==> config.mk <==
export PLATFORM = ihp-sg13g2
export DESIGN_NAME = bla_sub_pipe
export DESIGN_NICKNAME = d
export VERILOG_FILES = /design/src/rtl/bla_sub_pipe.sv
export SDC_FILE = /design/constraint.sdc
export NUM_CORES = 1
export LEC_CHECK = 0
export ABC_CLOCK_PERIOD_IN_PS = 1000
export BUFFER_PORTS_ARGS = -buffer_cell sg13g2_buf_1
export CAP_MARGIN = 20
export CORE_MARGIN = 35
export CORE_UTILIZATION = 57
export DETAILED_ROUTE_END_ITERATION = 8
export HOLD_SLACK_MARGIN = 0.08
export PLACE_DENSITY = 0.81
export SLEW_MARGIN = 20
export SYNTH_ARGS = -nofsm -noshare
export SYNTH_HDL_FRONTEND = slang
export SYNTH_SLANG_ARGS = --single-unit
==> constraint.sdc <==
create_clock -name clk -period 1 [get_ports clk]
set_input_delay 0.1 -clock clk [delete_from_list [all_inputs] [get_ports clk]]
set_output_delay 0.1 -clock clk [all_outputs]
set_load 0.02 [all_outputs]
==> src/rtl/bla_sub_pipe.sv <==
// bla_sub_pipe: pipelined a - b - b_in built from 4-bit
// borrow-lookahead slices, one slice per pipeline stage.
module bla_sub_pipe #(
    parameter int WIDTH = 16,
    localparam int STAGES = WIDTH / 4
) (
    input  logic             clk,
    input  logic             rst_n,
    input  logic             in_valid,
    output logic             in_ready,
    input  logic [WIDTH-1:0] a,
    input  logic [WIDTH-1:0] b,
    input  logic             b_in,
    output logic             out_valid,
    input  logic             out_ready,
    output logic [WIDTH-1:0] diff,
    output logic             b_out,
    output logic             ovf
);

    typedef struct packed {
        logic       bm;
        logic       bo;
        logic [3:0] d;
    } slice_t;

    function automatic slice_t bl_slice(
        input logic [3:0] x,
        input logic [3:0] y,
        input logic       bi
    );
        logic [3:0] g;
        logic [3:0] p;
        logic [4:0] br;
        slice_t     r;
        g     = ~x & y;
        p     = ~(x ^ y);
        br[0] = bi;
        br[1] = g[0] | (p[0] & bi);
        br[2] = g[1] | (p[1] & g[0]) | (&p[1:0] & bi);
        br[3] = g[2] | (p[2] & g[1]) | (&p[2:1] & g[0])
              | (&p[2:0] & bi);
        br[4] = g[3] | (p[3] & g[2]) | (&p[3:2] & g[1])
              | (&p[3:1] & g[0]) | (&p[3:0] & bi);
        r.d   = x ^ y ^ br[3:0];
        r.bo  = br[4];
        r.bm  = br[3];
        return r;
    endfunction

    logic [STAGES-1:0] vld_q, vld_d;
    logic [STAGES-1:0] bo_q, bo_d;
    logic              msb_q, msb_d;
    logic [WIDTH-1:0]  dif_q [STAGES];
    logic [WIDTH-1:0]  dif_d [STAGES];
    logic [WIDTH-1:0]  opa_q [STAGES];
    logic [WIDTH-1:0]  opa_d [STAGES];
    logic [WIDTH-1:0]  opb_q [STAGES];
    logic [WIDTH-1:0]  opb_d [STAGES];
    slice_t            sl    [STAGES];
    logic              stall;

    assign sl[0] = bl_slice(a[3:0], b[3:0], b_in);

    // Slice k borrows from the stage k-1 register, not from slice k-1.
    for (genvar k = 1; k < STAGES; k++) begin : g_sl
        assign sl[k] = bl_slice(opa_q[k-1][4*k +: 4],
                                opb_q[k-1][4*k +: 4],
                                bo_q[k-1]);
    end

    assign out_valid = vld_q[STAGES-1];
    assign diff      = dif_q[STAGES-1];
    assign b_out     = bo_q[STAGES-1];
    assign ovf       = msb_q ^ bo_q[STAGES-1];
    assign stall     = out_valid & ~out_ready;
    assign in_ready  = ~stall;

    always_comb begin
        vld_d = vld_q;
        bo_d  = bo_q;
        msb_d = msb_q;
        for (int k = 0; k < STAGES; k++) begin
            dif_d[k] = dif_q[k];
            opa_d[k] = opa_q[k];
            opb_d[k] = opb_q[k];
        end
        if (!stall) begin
            vld_d[0] = in_valid;
            if (in_valid) begin
                dif_d[0]      = '0;
                dif_d[0][3:0] = sl[0].d;
                opa_d[0]      = a;
                opb_d[0]      = b;
                bo_d[0]       = sl[0].bo;
                if (STAGES == 1) msb_d = sl[0].bm;
            end
            // Data only moves with a valid token so outputs hold across bubbles.
            for (int k = 1; k < STAGES; k++) begin
                vld_d[k] = vld_q[k-1];
                if (vld_q[k-1]) begin
                    dif_d[k]            = dif_q[k-1];
                    dif_d[k][4*k +: 4]  = sl[k].d;
                    opa_d[k]            = opa_q[k-1];
                    opb_d[k]            = opb_q[k-1];
                    bo_d[k]             = sl[k].bo;
                    if (k == STAGES - 1) msb_d = sl[k].bm;
                end
            end
        end
    end

    always_ff @(posedge clk or negedge rst_n) begin
        if (!rst_n) begin
            vld_q <= '0;
            bo_q  <= '0;
            msb_q <= 1'b0;
            for (int k = 0; k < STAGES; k++) begin
                dif_q[k] <= '0;
                opa_q[k] <= '0;
                opb_q[k] <= '0;
            end
        end else begin
            vld_q <= vld_d;
            bo_q  <= bo_d;
            msb_q <= msb_d;
            for (int k = 0; k < STAGES; k++) begin
                dif_q[k] <= dif_d[k];
                opa_q[k] <= opa_d[k];
                opb_q[k] <= opb_d[k];
            end
        end
    end

endmodule

==> results of run 1 <==
## kinds of logic (layout without fill, tap and decap cells)
logic type / Yosys count / count (layout) / share of synthesized area [%]
XOR/XNOR: 26 / 26 / 4.66
AO/OA/AOI/OAI: 48 / 48 / 6.29
flip-flops: 97 / 97 / 58.7
buffers and inverters: 49 / 197 / 5.71
AND/OR/NAND/NOR: 78 / 78 / 8.51
multiplexers: 72 / 72 / 16.2
## timing repair
| action | CTS | global route |
|---|---|---|
| setup buffers | 3 | 8 |
| resized for setup | 2 | 25 |
| setup endpoints to repair | 4 | 43 |
| pin swaps | 4 | 12 |
| hold buffers | 31 | 0 |
| hold endpoints to repair | 29 | 0 |
## Yosys cell counts
cell	instances	area (um^2)
or4_1	3	43.5
o21ai_1	18	163
buf_1	16	116
nor2_2	2	21.8
a22oi_1	2	21.7
and4_1	1	14.5
nor2b_2	1	12.7
or2_1	3	27.2
a21oi_1	15	136
buf_8	8	189
inv_2	1	7.26
nor3_1	5	45.4
a21oi_2	2	29.0
nor2_1	14	102
nor2b_1	6	54.4
buf_2	3	27.2
xnor2_1	19	276
dfrbpq_1	97	4750
nand2_2	2	21.8
nand2b_1	5	45.4
a221oi_1	11	160
buf_4	1	14.5
or2_2	1	10.9
inv_1	20	109
nand4_1	4	43.5
nand3_1	5	45.4
xor2_1	7	102
mux2_2	1	20.0
and2_1	7	63.5
nand2_1	19	138
mux2_1	71	1290
## per-stage QoR
step / cell area [um^2] / util, % / hold slack, ps / TNS (ps) / power, mW
detailed placement: 8750 / 64.8 / 277 / -73.9 / 12.4
global placement: 8750 / 64.8 / 269 / 0 / 12.1
CTS: 9760 / 72.3 / 98.0 / -28.9 / 14.7
finish: 9910 / 73.4 / 109 / -59.1 / 14.9
floorplan: 8100 / - / 197 / 0 / 11.3
global route: 9910 / 73.4 / 120 / -328 / 15.6
## flip-flops by register name (all words and copies together) (netlist names)
register and cells:
bo_q 4, msb_q 1, opb_q 24, opa_q 24
vld_q 4, dif_q 24, diff 16
## worst max-delay path, stage by stage (launching register included)
cell,delay (ps)
dfrbpq_2,190
or2_2,90
buf_1,80
a21oi_2,60
a221oi_1,130
buf_2,130
o21ai_1,80
a221oi_1,140
## area by class of cell
cell class	count	area (um^2)
clock buffer	17	392
clock inverter	15	81.6
fill	517	3590
inverter	21	120
multi-input combinational	224	2930
sequential	97	4760
timing repair buffer	144	1630
## report_power, final
part,switching (mW),internal (mW),total [mW]
clock,0.957,1.25,2.21
sequential,0.661,7.59,8.25
combinational,2.09,2.36,4.45
total,3.71,11.2,14.9
## routing by layer
metal	GRT usage (%)	routed length [um]
Metal2	14.2	8360
Metal3	7.48	5420
Metal4	0	361
Metal5	0	3
## worst max path at each step
stage | slack, ps | endpoint | from
floorplan | 6 | opb_q[54] | vld_q[3]
global placement | 50 | bo_q[3] | bo_q[2]
detailed placement | -60 | bo_q[3] | bo_q[2]
CTS | -10 | diff[14] | opb_q[28]
global route | -80 | bo_q[3] | bo_q[2]
finish | -30 | bo_q[3] | bo_q[2]
==> metrics.txt, run 1 <==
Initial Utilization=60.0%; antenna violations before repair=0; Routed WL=14.1 mm; Worst setup EP type=flip-flop; Routed Antenna Nets=0; fin worst setup slack=-32.2 ps; DIE HEIGHT=189 um; failing checks=max-fanout violations, negative setup slack; RSZ-0062 raised after global routing=yes; DRC viols=0; Slew @ Worst Pin=269 ps; gr usage total=5.24%; minimum clock period=1030 ps; required time worst endpoint=1190 ps; FF+latch count, synth=97; Final Hold Fails=0; commonest cells after routing, fill and taps aside=dfrbpq_1, buf_1, mux2_1; hold_sp=b_in; IO Port Bufs=56; worst r2r path cells=7; hold path depth=4; reg-to-reg endpoint=bo_q[3]; Top Ports=57; Routability Congestion=0.489; share of cells above drive strength 1=14.9%; FF-to-FF Start=bo_q[2]; DR WL/cell=27.3 um; num tapcells=0; clock slew at reported path FFs=40 ps; Area Overhead vs Synth=22.4%; vias in the first global route=3237; pin count of the biggest net entering global routing=17; Mapped Nets=407; Hold/Removal Path Class=in2reg; Final Setup Violations=2; fmax=969 MHz; CORE AREA=0.0135 mm^2; Horiz. Die Dim=189 um; root buf cell=buf_4; Pins Over Slew Limit=0; Num CTS Buffers=17; clk_skew=8.28 ps; die area=0.0358 mm^2; Overflow after GRT=0; Avg Inst Size Synth=21.9 um^2; max-fanout violation count=1; Site Rows=30; number of distinct library cells after synthesis=31; clock sinks=97; dpl ws=-57.5 ps; DRT Pass-1 Iters=4; status=finished, violations left; fin cells=518; Syn. warnings=1; Placed Cells=444; register area share after synthesis=58.7%; cell leakage power=313 nW; H-Tree Level Count=4; Layout Nets=542; HPWL Detailed=10.4 mm; Synth Cell Area=0.00810 mm^2; r2r setup slk=-30 ps; routed vias=3154; Clock Path Buffers=2; most common cell after layout, fill and taps aside=dfrbpq_1; Synth Instances=370; drt via density=6.09; DR iter-0 viols=173; Startpoint Class=flip-flop; crit path max fanout=4; first-pass GRT wire length=22.0 mm; Tcrit/Tclk final=103%; Hold EP=dif_q[48]; max-capacitance violation count=0; P per Cell Area=1500 mW/mm^2; Slew headroom=89.3%; CTS tree=built; type of the worst setup path=reg2reg; WP data arrival=1230 ps; antenna fix cells=0; worst-skew pair later-pin latency=340 ps; Worst IR Drop VDD=15900 uV
Note: power is estimated with default switching activity, not from simulation.
==> run 2: changes to the inputs <==
--- a/config.mk
+++ b/config.mk
@@ -13,6 +13,7 @@
 export DETAILED_ROUTE_END_ITERATION = 8
 export HOLD_SLACK_MARGIN = 0.08
 export PLACE_DENSITY = 0.81
+export SKIP_CTS_REPAIR_TIMING = 1
 export SLEW_MARGIN = 20
 export SYNTH_ARGS = -nofsm -noshare
 export SYNTH_HDL_FRONTEND = slang
==> metrics.txt, run 2 (synthesis gave the netlist of run 1 again) <==
Final Hold Fails=0 (unchanged); Pins Over Slew Limit=0 (unchanged); Horiz. Die Dim=189 um (unchanged); fin cells=518 (unchanged); Hold EP=dif_q[48] (unchanged); clock sinks=97 (unchanged); pin count of the biggest net entering global routing=17 (unchanged); minimum clock period=1050 ps (was 1030 ps); drt via density=5.95 (was 6.09); share of cells above drive strength 1=13.7% (was 14.9%); Routability Congestion=0.489 (unchanged); hold_sp=b_in (unchanged); IO Port Bufs=56 (unchanged); Routed Antenna Nets=0 (unchanged); die area=0.0358 mm^2 (unchanged); Clock Path Buffers=2 (unchanged); Worst setup EP type=flip-flop (unchanged); register area=0.00476 mm^2 (about the same); Worst IR Drop VDD=23000 uV (was 15900 uV); clk_skew=3.34 ps (was 8.28 ps); commonest cells after routing, fill and taps aside=dfrbpq_1, buf_1, mux2_1 (unchanged); Overflow after GRT=0 (unchanged); GRT Max-Usage Layer=Metal2 (unchanged); type of the worst setup path=reg2reg (unchanged); Placed Cells=444 (unchanged); Tcrit/Tclk final=105% (was 103%); P per Cell Area=1500 mW/mm^2 (about the same); H-Tree Level Count=4 (unchanged); antenna violations before repair=0 (unchanged); worst r2r path cells=5 (was 7); Slew headroom=89.2% (was 89.3%); CORE AREA=0.0135 mm^2 (unchanged); clock slew at reported path FFs=40 ps (about the same); HPWL Detailed=10.4 mm (unchanged); crit-path max cell delay=220 ps (was 190 ps); fin worst setup slack=-49.6 ps (was -32.2 ps); WP data arrival=1250 ps (was 1230 ps); Slew @ Worst Pin=271 ps (was 269 ps); required time worst endpoint=1200 ps (was 1190 ps); failing checks=max-fanout violations, negative setup slack (unchanged); fmax=953 MHz (was 969 MHz); Metal2 Resource Use GR=13.2% (was 14.2%); DRC viols=0 (unchanged); vias in the first global route=3069 (was 3237); gr usage total=4.98% (was 5.24%); placed instance area=0.00875 mm^2 (unchanged); Worst Hold Slack=113 ps (was 109 ps); cell leakage power=312 nW (was 313 nW); Site Rows=30 (unchanged); DRT Pass-1 Iters=4 (unchanged); largest registers ranked by flip-flop count=dif_q: 24 flops, opa_q: 24 flops, opb_q: 24 flops (unchanged); first-pass GRT wire length=20.7 mm (was 22.0 mm); root buf cell=buf_4 (unchanged); Metal3 Use GR=7.33% (was 7.48%); FF-to-FF Start=bo_q[2] (unchanged); CTS tree=built (unchanged); status=finished, violations left (unchanged); multi-input logic area=0.00292 mm^2 (was 0.00293 mm^2); routed vias=3081 (was 3154); hold path depth=4 (unchanged); Slowest-stage cell, CP=a221oi_1 (was dfrbpq_2); worst-skew pair later-pin latency=340 ps (about the same); crit path max fanout=3 (was 4); fin area=0.00990 mm^2 (was 0.00991 mm^2); Hold/Removal Path Class=in2reg (unchanged); Top Ports=57 (unchanged); DR iter-0 viols=122 (was 173); dpl ws=-57.5 ps (unchanged); most common cell after layout, fill and taps aside=dfrbpq_1 (unchanged); PnR Total Power=14.8 mW (was 14.9 mW); cell chain of the critical path=or2_2 -> a221oi_1 -> o21ai_1 -> o21ai_1 -> a221oi_1 (was or2_2 -> buf_1 -> a21oi_2 -> a221oi_1 -> buf_2 -> o21ai_1 -> a221oi_1); max-capacitance violation count=0 (unchanged); reg-to-reg endpoint=bo_q[3] (unchanged); DR WL/cell=26.7 um (was 27.3 um); Num CTS Buffers=17 (unchanged); Startpoint Class=flip-flop (unchanged); Filler Cells Inserted=528 (was 517); Layout Nets=542 (unchanged); Initial Utilization=60.0% (unchanged); RSZ-0062 raised after global routing=yes (unchanged); Area Overhead vs Synth=22.2% (was 22.4%); num tapcells=0 (unchanged); DIE HEIGHT=189 um (unchanged); max-fanout violation count=1 (unchanged); Final Setup Violations=2 (unchanged); Metal4 usage=0% (unchanged); antenna fix cells=0 (unchanged); Routed WL=13.8 mm (was 14.1 mm); r2r setup slk=-50 ps (was -30 ps)
==> run 2: cell types whose count changed in the layout (fill, tap and decap cells not counted), moves of 2 or more <==
| cell | previous run | this run |
|---|---|---|
| buf_4 | 8 | 6 |
| dfrbpq_2 | 6 | 4 |
| buf_1 | 80 | 82 |
| dfrbpq_1 | 91 | 93 |
==> run 2: worst max path at each step <==
stage               slack (ps)        end  startpoint  cells after the start
floorplan                    6  opb_q[54]    vld_q[3]                      7
global placement            50    bo_q[3]     bo_q[2]                      5
detailed placement         -60    bo_q[3]     bo_q[2]                      5
CTS                        -60    bo_q[3]     bo_q[2]                      5
global route               -90    bo_q[3]     bo_q[2]                      5
finish                     -50    bo_q[3]     bo_q[2]                      5
==> run 2: final cells by class <==
cell class | count | share of cell area, %
Sequential cell | 97 | 48.1
Inverter | 21 | 1.21
Multi-Input combinational cell | 224 | 29.5
Clock inverter | 15 | 0.825
Clock buffer | 17 | 3.96
Timing Repair Buffer | 144 | 16.4
==> run 2: metrics by stage <==
step	setup TNS [ps]	util, %
3_5_place_dp	-73.9	64.8
6_report	-83.3	73.3
4_1_cts	-136	68.3
3_3_place_gp	0	64.8
5_1_grt	-350	73.3
2_1_floorplan	0	-
==> run 2: worst max-delay path: cells and delay by family, from the launching register on <==
kind	cells	cell delay, ps
AOI/OAI and AO/OA	4	580
and+or+nand+nor	1	140
DFF	1	190
==> run 2: layer usage <==
layer,vias up,routed length (um)
Metal2,1397,8300
Metal5,-,0
Metal1,1628,-
Metal4,0,251
Metal3,56,5290
==> run 2: power breakdown <==
part           switching, mW  internal (mW)
Clock                  0.956           1.25
Combinational           2.04           2.34
Sequential             0.669           7.58
Total                   3.67           11.2
==> run 3: changes to the inputs <==
--- a/config.mk
+++ b/config.mk
@@ -5,14 +5,15 @@
 export SDC_FILE = /design/constraint.sdc
 export NUM_CORES = 1
 export LEC_CHECK = 0
-export ABC_CLOCK_PERIOD_IN_PS = 1000
+export ABC_AREA = 1
+export ABC_CLOCK_PERIOD_IN_PS = 910
 export BUFFER_PORTS_ARGS = -buffer_cell sg13g2_buf_1
 export CAP_MARGIN = 20
 export CORE_MARGIN = 35
-export CORE_UTILIZATION = 57
+export CORE_UTILIZATION = 52
 export DETAILED_ROUTE_END_ITERATION = 8
 export HOLD_SLACK_MARGIN = 0.08
-export PLACE_DENSITY = 0.81
+export PLACE_DENSITY = 0.78
 export SKIP_CTS_REPAIR_TIMING = 1
 export SLEW_MARGIN = 20
 export SYNTH_ARGS = -nofsm -noshare
==> constraint.sdc (replaced) <==
create_clock -name clk -period 0.91 [get_ports clk]
set_input_delay 0.091 -clock clk [delete_from_list [all_inputs] [get_ports clk]]
set_output_delay 0.091 -clock clk [all_outputs]
set_load 0.02 [all_outputs]
==> metrics.txt, run 3 <==
status=finished, violations left (unchanged); failing checks=max-fanout violations, negative setup slack (unchanged); routed vias=3153 (was 3081); HPWL Detailed=10.0 mm (was 10.4 mm); Routed Antenna Nets=0 (unchanged); CTS tree=built (unchanged); Tcrit/Tclk final=113% (was 105%); drt via density=5.36 (was 5.95); gr usage total=4.60% (was 4.98%); DRT Pass-1 Iters=4 (unchanged); fmax=973 MHz (was 953 MHz); pin count of the biggest net entering global routing=17 (unchanged); Top Ports=57 (unchanged); Avg Inst Size Synth=18.8 um^2 (was 21.9 um^2); Hold/Removal Path Class=in2reg (unchanged); Num CTS Buffers=17 (unchanged); max-fanout violation count=1 (unchanged); Slew headroom=91.0% (was 89.2%); required time worst endpoint=1130 ps (was 1200 ps); cell chain of the critical path=inv_4 -> nor2_2 -> o21ai_1 -> nand2_1 -> nand2_2 -> nand2_2 -> nand2_2 -> nand2_2 -> nand2_2 -> nand2_2 -> nand2_1 (was or2_2 -> a221oi_1 -> o21ai_1 -> o21ai_1 -> a221oi_1); H-Tree Level Count=4 (unchanged); crit-path max cell delay=200 ps (was 220 ps); Worst Hold Slack=92.6 ps (was 113 ps); FF+latch count, synth=97 (unchanged); antenna fix cells=0 (unchanged); RSZ-0062 raised after global routing=yes (unchanged); worst-skew pair later-pin latency=340 ps (about the same); Slowest-stage cell, CP=dfrbpq_2 (was a221oi_1); IO Port Bufs=56 (unchanged); CORE AREA=0.0145 mm^2 (was 0.0135 mm^2); Pins Over Slew Limit=0 (unchanged); Overflow after GRT=0 (unchanged); Worst IR Drop VDD=30700 uV (was 23000 uV); Final Hold Fails=0 (unchanged); type of the worst setup path=reg2reg (unchanged); Syn. warnings=1 (unchanged); Area Overhead vs Synth=28.9% (was 22.2%); synth top area cells=dfrbpq_1, mux2_1, a21oi_1 (was dfrbpq_1, mux2_1, xnor2_1); num tapcells=0 (unchanged); WP data arrival=1250 ps (about the same); vias in the first global route=2973 (was 3069); Routability Congestion=0.502 (was 0.489); first-pass GRT wire length=19.3 mm (was 20.7 mm); antenna violations before repair=0 (unchanged); Layout Nets=612 (was 542); largest registers ranked by flip-flop count=dif_q: 24 flops, opa_q: 24 flops, opb_q: 24 flops (unchanged); most frequent cells after synthesis=dfrbpq_1, nor2_1, nand2_1 (was dfrbpq_1, mux2_1, inv_1); DR WL/cell=24.0 um (was 26.7 um); Horiz. Die Dim=194 um (was 189 um); share of cells above drive strength 1=24.3% (was 13.7%); minimum clock period=1030 ps (was 1050 ps); Synth Cell Area=0.00795 mm^2 (was 0.00810 mm^2); clock sinks=97 (unchanged); number of distinct library cells after synthesis=22 (was 31); Routed WL=14.1 mm (was 13.8 mm); crit-path leading delay family=simple AND/OR/NAND/NOR gates (was compound AO/OA/AOI/OAI gates); P per Cell Area=1620 mW/mm^2 (was 1500 mW/mm^2); fin worst setup slack=-118 ps (was -49.6 ps); most common cell after layout, fill and taps aside=buf_1 (was dfrbpq_1); Initial Utilization=55.0% (was 60.0%); Worst path most repeated cell=nand2_2; crit path max fanout=3 (unchanged); Site Rows=31 (was 30); placed instance area=0.00858 mm^2 (was 0.00875 mm^2); commonest cells after routing, fill and taps aside=buf_1, dfrbpq_1, inv_1 (was dfrbpq_1, buf_1, mux2_1); DR iter-0 viols=132 (was 122); Final Setup Violations=18 (was 2); fin area=0.0102 mm^2 (was 0.00990 mm^2); Slew @ Worst Pin=227 ps (was 271 ps); Worst setup EP type=flip-flop (unchanged); die area=0.0375 mm^2 (was 0.0358 mm^2); max-capacitance violation count=0 (unchanged); DRC viols=0 (unchanged); Synth area leader=dfrbpq_1 (unchanged); Clock Path Buffers=2 (unchanged); register area share after synthesis=59.8% (was 58.7%); Startpoint Class=flip-flop (unchanged); count leader, synth=dfrbpq_1 (unchanged); Synth top area share=59.8% (was 58.7%); clk_skew=8.17 ps (was 3.34 ps); r2r setup slk=-120 ps (was -50 ps); DIE HEIGHT=194 um (was 189 um); clock slew at reported path FFs=40 ps (about the same); root buf cell=buf_4 (unchanged); Primary FF master, synth=dfrbpq_1 (unchanged); crit path buf inv count=1 (was 0); Mapped Nets=459 (was 407); cell leakage power=363 nW (was 312 nW); Synth Instances=422 (was 370)
## run 3: stage by stage
step	total power, mW	std cells	utilization, %	TNS (ps)	setup slack (ps)
global placement	12.8	500	59.3	0	18.8
CTS	15.5	534	62.6	-410	-197
finish	16.6	588	70.9	-629	-118
floorplan	11.9	422	-	0	17.8
global route	17.4	588	70.9	-2980	-196
detailed placement	13.1	502	59.4	-550	-60.2
## run 3: worst paths after layout
kind | depth (start not counted) | from | end
max in group asynchronous | 5 | rst_n | dif_q[36]
min in group asynchronous | 2 | rst_n | opa_q[31]
min | 5 | a[2] | bo_q[0]
max reg2reg | 11 | opa_q[40] | dif_q[27]
max | 11 | opa_q[40] | dif_q[27]
min reg2reg | 2 | opb_q[47] | opb_q[31]
## run 3: kinds of logic after synthesis
| family | count (synthesis) | synth area share [%] |
|---|---|---|
| buffers and inverters | 77 | 7.71 |
| muxes | 28 | 6.39 |
| DFF | 97 | 59.8 |
| xor gates and xnor gates | 25 | 4.56 |
| AOI/OAI and AO/OA | 72 | 8.92 |
| and+or+nand+nor | 123 | 12.6 |
## run 3: power breakdown
group          switching [mW]  total, mW  internal (mW)
Sequential              0.646       8.84           8.19
Clock                    1.05       2.43           1.38
Combinational            2.68       5.35           2.67
## run 3: cell type report
| type | instances | area (um^2) |
|---|---|---|
| Clock buffer | 17 | 392 |
| Multi-Input combinational cell | 248 | 2730 |
| Fill cell | 588 | 4210 |
| Inverter | 45 | 287 |
| Sequential cell | 97 | 4770 |
| Clock inverter | 15 | 81.6 |
| Timing Repair Buffer | 166 | 1990 |
## run 3: layer usage
layer	part of all wire, %	up-vias	wire length, um	global-route usage [%]
Metal2	57	1373	8090	11.6
Metal3	40	39	5670	7.23
Metal4	2.6	0	373	0
Metal1	-	1741	-	-
Metal5	0	-	0	0
## run 3: tightest hold or removal path, stage by stage
cell      delay, ps
buf_1            70
nand2b_1         90
nand2_2          60
nand2_2          40
a22oi_1          50
